==> src/rtl/gfp8_group_packer.sv <==
// ---------------------------------------------------------------------------
// gfp8_group_packer
//  Packs a stream of dot-product results (signed 32-bit mantissa scaled by
//  2^signed 8-bit exponent) into one GFP8 group: 32 signed 8-bit mantissas
//  that share a single 5-bit biased exponent.
//
//  Ports
//   i_clk, i_reset_n       clock, asynchronous active-low reset
//   i_valid / o_ready      element handshake (accept = i_valid & o_ready)
//   i_mantissa[31:0]       signed element mantissa
//   i_exponent[7:0]        signed element exponent
//   i_last                 closes the group early (remainder zero-padded)
//   o_valid / i_ready      group handshake
//   o_exp[7:0]             {3'b0, biased shared exponent}
//   o_man[255:0]           element i in bits [8i+7:8i]
//   o_count[5:0]           number of real elements, 1..32
//   o_ovf / o_unf          shared exponent clamped high / low
// ---------------------------------------------------------------------------
module gfp8_group_packer #(
   parameter int LANES    = 8,
   parameter int EXP_BIAS = 15
) (
   input  logic         i_clk,
   input  logic         i_reset_n,
   input  logic         i_valid,
   output logic         o_ready,
   input  logic [31:0]  i_mantissa,
   input  logic [7:0]   i_exponent,
   input  logic         i_last,
   output logic         o_valid,
   input  logic         i_ready,
   output logic [7:0]   o_exp,
   output logic [255:0] o_man,
   output logic [5:0]   o_count,
   output logic         o_ovf,
   output logic         o_unf
);

   localparam int N_NORM = 32 / LANES;
   localparam logic signed [9:0] BIAS_S = 10'(EXP_BIAS);

   // ST_RESET only exists so that o_ready stays low while reset is held.
   typedef enum logic [1:0] {
      ST_RESET   = 2'd0,
      ST_COLLECT = 2'd1,
      ST_NORM    = 2'd2,
      ST_OUT     = 2'd3
   } state_t;

   state_t              state_r, state_s;
   logic [4:0]          idx_r;
   logic [5:0]          norm_cnt_r;
   logic [5:0]          count_r;
   logic [31:0]         buf_man_r [32];
   logic [7:0]          buf_exp_r [32];
   logic signed [9:0]   rmax_r;
   logic                any_nz_r;

   logic                o_ready_r, o_valid_r, o_ovf_r, o_unf_r;
   logic [7:0]          o_exp_r;
   logic [255:0]        o_man_r;
   logic [5:0]          o_count_r;

   logic                accept_s, close_s;
   logic signed [9:0]   r_new_s;
   logic signed [9:0]   eb_full_s, e_grp_s;
   logic [4:0]          eb_s;
   logic                ovf_s, unf_s;
   logic [5:0]          lane_idx_s  [LANES];
   logic signed [9:0]   lane_sh_s   [LANES];
   logic [7:0]          lane_byte_s [LANES];

   // 33-bit wide absolute value so that -2^31 yields a magnitude of 2^31.
   function automatic logic [31:0] abs32(input logic [31:0] m);
      logic [32:0] a;
      if (m[31]) begin
         a = 33'd0 - {1'b1, m};
      end else begin
         a = {1'b0, m};
      end
      return a[31:0];
   endfunction

   // Number of significant bits of |m| (0 for m == 0, 32 for -2^31).
   function automatic logic [5:0] sig_width(input logic [31:0] m);
      logic [31:0] a;
      logic [5:0]  w;
      a = abs32(m);
      w = 6'd0;
      for (int i = 0; i < 32; i++) begin
         if (a[i]) begin
            w = 6'(i + 1);
         end else begin
            w = w;
         end
      end
      return w;
   endfunction

   // Scale one element to the shared exponent: shift, saturate to 127, resign.
   function automatic logic [7:0] norm_elem(input logic [31:0] m,
                                            input logic signed [9:0] s);
      logic [31:0] mag;
      logic [39:0] wide;
      logic [9:0]  ns;
      logic [6:0]  sat;
      mag  = abs32(m);
      wide = 40'd0;
      ns   = 10'd0;
      if (s >= 10'sd32) begin
         wide = 40'd0;
      end else if (s >= 10'sd0) begin
         wide = {8'd0, mag >> s[4:0]};
      end else begin
         ns = 10'd0 - $unsigned(s);
         // Any nonzero magnitude shifted left by more than 8 saturates.
         if (ns > 10'd8) begin
            wide = (mag != 32'd0) ? 40'd128 : 40'd0;
         end else begin
            wide = {8'd0, mag} << ns[3:0];
         end
      end
      sat = (wide > 40'd127) ? 7'd127 : wide[6:0];
      return m[31] ? (8'd0 - {1'b0, sat}) : {1'b0, sat};
   endfunction

   // Element handshake and the exponent score r = e + w - 7 of the incoming element.
   always_comb begin
      accept_s = i_valid & o_ready_r;
      close_s  = accept_s & ((idx_r == 5'd31) | i_last);
      r_new_s  = $signed({{2{i_exponent[7]}}, i_exponent})
               + $signed({4'd0, sig_width(i_mantissa)}) - 10'sd7;
   end

   // Shared exponent selection with clamping to the 5-bit biased range.
   always_comb begin
      eb_full_s = rmax_r + BIAS_S;
      eb_s      = 5'd0;
      e_grp_s   = 10'sd0;
      ovf_s     = 1'b0;
      unf_s     = 1'b0;
      if (!any_nz_r) begin
         eb_s    = 5'd0;
         e_grp_s = 10'sd0;
      end else if (eb_full_s > 10'sd31) begin
         eb_s    = 5'd31;
         e_grp_s = 10'sd31 - BIAS_S;
         ovf_s   = 1'b1;
      end else if (eb_full_s < 10'sd0) begin
         eb_s    = 5'd0;
         e_grp_s = 10'sd0 - BIAS_S;
         unf_s   = 1'b1;
      end else begin
         eb_s    = eb_full_s[4:0];
         e_grp_s = rmax_r;
      end
   end

   // Per-lane normalisation of the LANES elements handled this cycle.
   always_comb begin
      for (int l = 0; l < LANES; l++) begin
         lane_idx_s[l]  = 6'(int'(norm_cnt_r) * LANES + l);
         lane_sh_s[l]   = e_grp_s - $signed({{2{buf_exp_r[lane_idx_s[l][4:0]][7]}},
                                              buf_exp_r[lane_idx_s[l][4:0]]});
         lane_byte_s[l] = 8'd0;
         if (lane_idx_s[l] < count_r) begin
            lane_byte_s[l] = norm_elem(buf_man_r[lane_idx_s[l][4:0]], lane_sh_s[l]);
         end else begin
            lane_byte_s[l] = 8'd0;
         end
      end
   end

   // Next-state logic.
   always_comb begin
      state_s = state_r;
      case (state_r)
         ST_RESET:   state_s = ST_COLLECT;
         ST_COLLECT: begin
            if (close_s) state_s = ST_NORM;
            else         state_s = ST_COLLECT;
         end
         ST_NORM: begin
            if (norm_cnt_r == 6'(N_NORM - 1)) state_s = ST_OUT;
            else                              state_s = ST_NORM;
         end
         ST_OUT: begin
            if (i_ready) state_s = ST_COLLECT;
            else         state_s = ST_OUT;
         end
         default:    state_s = ST_COLLECT;
      endcase
   end

   // State register and registered handshake outputs.
   always_ff @(posedge i_clk or negedge i_reset_n) begin
      if (!i_reset_n) begin
         state_r   <= ST_RESET;
         o_ready_r <= 1'b0;
         o_valid_r <= 1'b0;
      end else begin
         state_r   <= state_s;
         o_ready_r <= (state_s == ST_COLLECT);
         o_valid_r <= (state_s == ST_OUT);
      end
   end

   // Element buffer, running maximum, normaliser sequencing and packed result.
   always_ff @(posedge i_clk or negedge i_reset_n) begin
      if (!i_reset_n) begin
         idx_r      <= 5'd0;
         norm_cnt_r <= 6'd0;
         count_r    <= 6'd0;
         rmax_r     <= 10'sd0;
         any_nz_r   <= 1'b0;
         o_exp_r    <= 8'd0;
         o_man_r    <= 256'd0;
         o_count_r  <= 6'd0;
         o_ovf_r    <= 1'b0;
         o_unf_r    <= 1'b0;
         for (int i = 0; i < 32; i++) begin
            buf_man_r[i] <= 32'd0;
            buf_exp_r[i] <= 8'd0;
         end
      end else begin
         case (state_r)
            ST_COLLECT: begin
               norm_cnt_r <= 6'd0;
               if (accept_s) begin
                  buf_man_r[idx_r] <= i_mantissa;
                  buf_exp_r[idx_r] <= i_exponent;
                  // Zero mantissas carry no magnitude and never steer the exponent.
                  if (i_mantissa != 32'd0) begin
                     if (!any_nz_r || (r_new_s > rmax_r)) begin
                        rmax_r <= r_new_s;
                     end
                     any_nz_r <= 1'b1;
                  end
                  if (close_s) begin
                     idx_r   <= 5'd0;
                     count_r <= {1'b0, idx_r} + 6'd1;
                  end else begin
                     idx_r   <= idx_r + 5'd1;
                  end
               end
            end
            ST_NORM: begin
               norm_cnt_r <= norm_cnt_r + 6'd1;
               for (int l = 0; l < LANES; l++) begin
                  o_man_r[8 * int'(lane_idx_s[l]) +: 8] <= lane_byte_s[l];
               end
               o_exp_r   <= {3'b000, eb_s};
               o_ovf_r   <= ovf_s;
               o_unf_r   <= unf_s;
               o_count_r <= count_r;
            end
            ST_OUT: begin
               if (i_ready) begin
                  any_nz_r <= 1'b0;
               end
            end
            default: begin
               norm_cnt_r <= 6'd0;
            end
         endcase
      end
   end

   assign o_ready = o_ready_r;
   assign o_valid = o_valid_r;
   assign o_exp   = o_exp_r;
   assign o_man   = o_man_r;
   assign o_count = o_count_r;
   assign o_ovf   = o_ovf_r;
   assign o_unf   = o_unf_r;

endmodule

==> config.mk <==
export PLATFORM = ihp-sg13g2
export DESIGN_NAME = gfp8_group_packer
export DESIGN_NICKNAME = d
export VERILOG_FILES = /design/src/rtl/gfp8_group_packer.sv
export SDC_FILE = /design/constraint.sdc
export NUM_CORES = 2
export LEC_CHECK = 0
export ABC_AREA = 1
export BUFFER_PORTS_ARGS = -buffer_cell sg13g2_buf_2
export CAP_MARGIN = 20
export CELL_PAD_IN_SITES_DETAIL_PLACEMENT = 0
export CELL_PAD_IN_SITES_GLOBAL_PLACEMENT = 2
export CORE_ASPECT_RATIO = 1.1
export CORE_MARGIN = 17
export CORE_UTILIZATION = 24
export CTS_BUF_LIST = sg13g2_buf_16
export DETAILED_ROUTE_END_ITERATION = 12
export PLACE_DENSITY_LB_ADDON = 0.1
export SYNTH_ARGS = -nofsm -noshare
export SYNTH_HDL_FRONTEND = slang
export SYNTH_SLANG_ARGS = --single-unit
==> constraint.sdc <==
create_clock -name i_clk -period 5.5 [get_ports i_clk]
set_clock_uncertainty 0.2 [all_clocks]
set_input_delay 0.55 -clock i_clk [delete_from_list [all_inputs] [get_ports i_clk]]
set_output_delay 0.55 -clock i_clk [all_outputs]
set_load 0.02 [all_outputs]
Word-level counts from Yosys, hierarchy flattened:

Cells that the tools add are included.

* register bits after elaboration: 1581
* output and inout port bits: 274
* bits of input ports: 45
* word-level logic and storage cells: 452

* shift operators: 32
* muxes and demuxes: 196
* equality and inequality tests: 10
* order comparisons: 53
* bitwise gates (word level): 12
* reduce and logical (&&, ||, !) cells: 18
* $add $sub $neg: 54

Operators with widths (number)
* 256-bit bitwise mux: 9
* 8-bit by 33-bit variable shift with 256-bit output (first input constant): 8
* 8-bit by 33-bit variable part select with 256-bit output: 8
* 32-bit binary-select mux with 5-bit select: 8
* 40-bit two-way mux: 32
* 32-bit two-way mux: 34
* 1024-bit bitwise mux: 1
* 8-bit two-way mux: 41
* 8-bit binary-select mux with 5-bit select: 8
* 40-bit by 7-bit greater-than comparator with 1-bit output (second input constant): 8
* 32-bit by 4-bit << shifter with 40-bit output: 8
* 32-bit nonzero test: 9
* 1-bit by 32-bit subtractor with 32-bit output (first input constant): 9
* 9-bit negator with 33-bit output: 8
* 32-bit by 5-bit >> shifter with 32-bit output: 8
* 6-bit two-way mux: 30
* 32-bit demux with 5-bit select: 1
* 10-bit by 1-bit greater-or-equal comparator with 1-bit output (second input constant): 8
* 10-bit by 7-bit greater-or-equal comparator with 1-bit output (second input constant): 8
* 10-bit by 4-bit greater-than comparator with 1-bit output (second input constant): 8
* 1-bit by 10-bit subtractor with 10-bit output (first input constant): 8
* 10-bit by 8-bit subtractor with 10-bit output: 8
* 1-bit by 7-bit subtractor with 8-bit output (first input constant): 8
* 7-bit two-way mux: 8
* 38 further kinds: 89

Longest topological paths before layout:

* depth after elaboration: 39
* gate-level depth with buffers: 57
* mapped depth without buffers: 54

Worst setup path after synthesis:

OpenSTA, ideal clock, no wires.

* path kind: input -> register
* start point: in i_mantissa[3]
* end point: reg rmax_r[1]
* buffers on the path: 3
* stages: 54
* required time: 5.183 ns
* slack: 0.713 ns
* library setup time: 0.117 ns
* arrival: 4.470 ns
* path through: inv_1 buf_16 nand4_1 nor2_1 nand2_2 nor2_2 nand3_1 nor2_1 nand2_2 nor2_2 nand3_1 nor2_2 nand2_2 nor2_1 nand2_2 nor2_2 nand2_2 nor3_1 (+18 left out) nand2b_1 o21ai_1 nand2_2 nand3_1 nand2_2 or2_2 nand2_1 nand2b_1 nand3_1 nand3_1 nand2_1 nand2_2 nand2_2 buf_8 nand2_2 buf_16 nor2b_2 nor2_1

* word-level cells in the longest chain between the ends: 36
* elaborated cells between the ends (all ways): 37
* classes of those cells: add/sub (3); order compare (1); mux (30); reduce/logical (3)

RTL lines
* start: declaration: RTL line 27 `input logic [31:0] i_mantissa,`
* 1-bit by 32-bit subtractor with 32-bit output: RTL line 77 `a = 33'd0 - {1'b1, m};`
* 32-bit two-way mux: RTL line 76 `if (m[31]) begin`
* 6-bit two-way mux (29 in a row): RTL line 91 `if (a[i]) begin`
* 8-bit by 7-bit adder with 9-bit output: RTL line 132 `+ $signed({4'd0, sig_width(i_mantissa)}) - 10'sd7;`
* 9-bit by 4-bit subtractor with 10-bit output: RTL line 132
* 10-bit greater-than comparator: RTL line 234 `if (!any_nz_r || (r_new_s > rmax_r)) begin`
* 1-bit logical OR: RTL line 234
* 4-bit AND reduction (no source line)
* end signal: assignment: RTL line 235 `rmax_r <= r_new_s;`
* end: declaration: RTL line 56 `logic signed [9:0] rmax_r;`

Several ways; a longest one is shown, not always the timed one.
A chain may end at the register's enable or synchronous reset.

Worst setup path in the final report:

* start point: reg norm_cnt_r[1]
* end point: reg o_man_r[67] (netlist: o_man[67])

* word-level cells in the longest chain between the ends: 27
* elaborated cells between the ends (all ways): 271
* classes of those cells: add/sub (47); order compare (40); shift (32); mux (136); bitwise (8); reduce/logical (8)

RTL lines
* start: declaration: RTL line 52 `logic [5:0] norm_cnt_r;`
* start signal: assignment: RTL line 248 `norm_cnt_r <= norm_cnt_r + 6'd1;`
* branches (longest 26 deep; another with 10-bit by 8-bit subtractor with 10-bit output)
* 256-bit bitwise mux (*): RTL line 250 `o_man_r[8 * int'(lane_idx_s[l]) +: 8] <= lane_byte_s[l];`
* end signal: indexed assignment: RTL line 250
* end: declaration: RTL line 61 `logic [255:0] o_man_r;`

Every way passes the cells marked *. The select of a mux whose other input is x is not followed.

==> qor.yml <==
sta:
  slew_violations: 0
  max_slew_margin_pct: 51.5
  tightest_slew_ns: 1.22
  setup_viol: 46
  fin_crit_sh_pct: 102
  max_freq_ghz: 0.178
  grt_setup_unrepaired: "yes"
  hold_viol: 0
  fanout_violations: 1
  setup_slack_ns: -0.112
  period_needed_ns: 5.61
placed_design:
  port_buffers: 315
  pre_cts_slack_ns: -0.463
  place_hpwl_um: 501000
  finalWeightedCongestion: 0.463
clocking:
  htree_levels: 5
  cts-root-buf: "buf_16"
  clock_path_buffers: 4
  cts.sinks: 1580
  cts_tree: "built"
  cts_buffers: 235
  clkTransAtPathRegs_ns: 0.03
  clk_latency_ns: 0.46
die:
  io_pins: 319
  initial_utilization_pct: 24.1
  num_tap_cells: 0
  core-area_mm2: 0.751
  die_h_um: 945
  dieArea_mm2: 0.814
  die_x_um: 862
  std_cell_rows: 240
layout:
  fillCellCount: 52519
  area_growth_syn_to_layout_pct: 14.0
  seqCellArea_mm2: 0.0774
  final_common_cell: "nand2_1"
  multi_input_area_mm2: 0.0871
  nets: 15342
  drive_gt1_share_pct: 10.1
  layout_common_cells: "3275 x nand2_1, 2433 x buf_1, 1732 x o21ai_1"
  fin_util_pct: 27.5
worst_setup_path:
  crit_path_max_fanout: 6
  crit_path_frequent_cell: "buf_1"
  slowest_stage: "xnor2_1"
  crit_type: "register to register"
  end_kind: "register"
  worstPathArrival_ns: 5.74
  start_kind: "register"
  critPathRequiredTime_ns: 5.63
  cpPeakStageDelay_ns: 0.34
global_routing:
  grt_max_degree: 9
  grt_pass1_vias: 99783
  track_usage_pct: 9.15
  grt_overflow: 0
  antenna_found_initial: 25
  grt_pass1_wl_um: 845000
yosys:
  yosysSeqAreaShare_pct: 42.8
  synth-xor-area-share_pct: 3.08
  syn_inst: 13218
  yosys.area_share.simple_pct: 27.3
  syn_avg_cell_area_um2: 13.7
  synth_ff_type: "dfrbpq_1"
  synth_comb_area_leader: "simple AND/OR/NAND/NOR gates"
  ys_types: 41
  yosys-mux-area-fraction_pct: 0.301
  syn_area_mm2: 0.181
  synth_compound_area_share_pct: 16.8
  ys_seq_elements: 1580
  yosysWarnings: 1
status:
  violations: "fanout limit, setup timing"
  outcome: "finished with violations"
job:
  drv_cap: 0
detailed_routing:
  first_pass_iters: 6
  drt-initial-drc-count: 4646
  drc: 0
  wl_per_cell_um: 39.5
  viasPerCell: 6.29
  drtAntennaViolNets: 0
  wl_um: 606000
  via_count: 96462
worst_hold_path:
  hp-class: "register to register"
==> path summary, 6_finish.rpt <==
kind	to	slack, ns	cells past startpoint	start
setup / recovery	o_man[67]	-0.11	56	norm_cnt_r[1]
hold / removal	buf_man_r[136]	0.09	2	buf_man_r[136]
setup reg to reg	o_man[67]	-0.11	56	norm_cnt_r[1]
hold reg to reg	buf_man_r[136]	0.09	2	buf_man_r[136]
max in group asynchronous	buf_man_r[877]	3.13	7	i_reset_n
min in group asynchronous	o_man[130]	0.49	2	i_reset_n
==> cell type report <==
class,count,share of cell area [%]
Multi-Input combinational cell,9697,42.2
Sequential cell,1580,37.5
Timing Repair Buffer,3144,12.8
Clock buffer,261,5.74
Inverter,636,1.76
Antenna cell,5,0.0132
Tie cell,3,0.0106
Clock inverter,3,0.00879
==> cell families (layout without fill, tap and decap cells) <==
logic type / count (synthesis) / in the layout
multiplexers: 30 / 30
buffers and inverters: 1940 / 4044
XOR/XNOR: 384 / 384
flip-flops: 1580 / 1580
other: 1 / 8
AND/OR/NAND/NOR: 6130 / 6130
AO/OA/AOI/OAI: 3153 / 3153
==> flip-flops by register name, indices dropped and copies added, names as in the netlist, 2 cells and up <==
signal,cells
buf_man_r,1024
buf_exp_r,256
o_man,256
rmax_r,9
count_r,6
norm_cnt_r,6
o_count,6
idx_r,5
o_exp,5
state_r,2
==> synth_stat cells (14+ instances only) <==
| master | count | area (um2) |
|---|---|---|
| nand2_1 | 3373 | 24500 |
| o21ai_1 | 1732 | 15700 |
| dfrbpq_1 | 1580 | 77400 |
| nor2_1 | 853 | 6190 |
| buf_1 | 830 | 6020 |
| a21oi_1 | 767 | 6960 |
| nand3_1 | 739 | 6700 |
| inv_1 | 600 | 3270 |
| a22oi_1 | 469 | 5090 |
| xnor2_1 | 301 | 4370 |
| and2_1 | 265 | 2400 |
| nand2b_1 | 218 | 1980 |
| buf_2 | 205 | 1860 |
| nand2_2 | 132 | 1440 |
| buf_4 | 131 | 1900 |
| and3_1 | 107 | 1360 |
| nand4_1 | 102 | 1110 |
| a221oi_1 | 98 | 1420 |
| nor2b_1 | 87 | 789 |
| nor3_1 | 85 | 771 |
| xor2_1 | 83 | 1200 |
| buf_8 | 82 | 1930 |
| a21o_1 | 52 | 660 |
| buf_16 | 50 | 2270 |
| nor3_2 | 49 | 800 |
| nor2_2 | 46 | 501 |
| a21oi_2 | 35 | 508 |
| nand3b_1 | 32 | 406 |
| mux2_1 | 30 | 544 |
| nor4_1 | 21 | 229 |
| inv_2 | 19 | 138 |
| inv_4 | 14 | 152 |
==> through the flow <==
stage                     hold WS (ns)  instances  TNS, ns  area (um2)
after floorplan                 0.0621      13220        0      181000
after global placement          0.0750      14871   -29.27      191000
after detailed placement        0.0804      14872   -30.71      191000
after CTS                       0.0214      15200   -0.308      204000
after global routing            0.0424      15324   -89.17      206000
final                           0.0854      15329    -1.30      206000
==> critical path: cells and delay by family, from the launching register on <==
family | cells | cell delay, ns
flops | 1 | 0.19
compound gates | 6 | 0.80
simple gates | 15 | 1.39
xor+xnor | 2 | 0.45
buf+inv | 33 | 2.43
==> routing by layer <==
layer | wire, um | up-vias | GRT usage [%]
Metal1 | - | 48999 | -
Metal3 | 301000 | 1105 | 16.8
Metal4 | 8120 | 14 | 0.00789
Metal5 | 206 | - | 0
Metal2 | 296000 | 46344 | 20.0
==> timing repair <==
action | 4_1_cts | 5_1_grt
pin swaps | 37 | 200
endpoints found under the setup margin | 153 | 256
gates resized for setup | 71 | 306
hold buffers | 3 | 0
gates cloned | 0 | 0
hold endpoints to repair | 10 | 0
setup buffers | 63 | 135
Power is left out: the tool's default activity adds up to more than one toggle a clock period on the data nets, which glitch-free logic cannot reach.
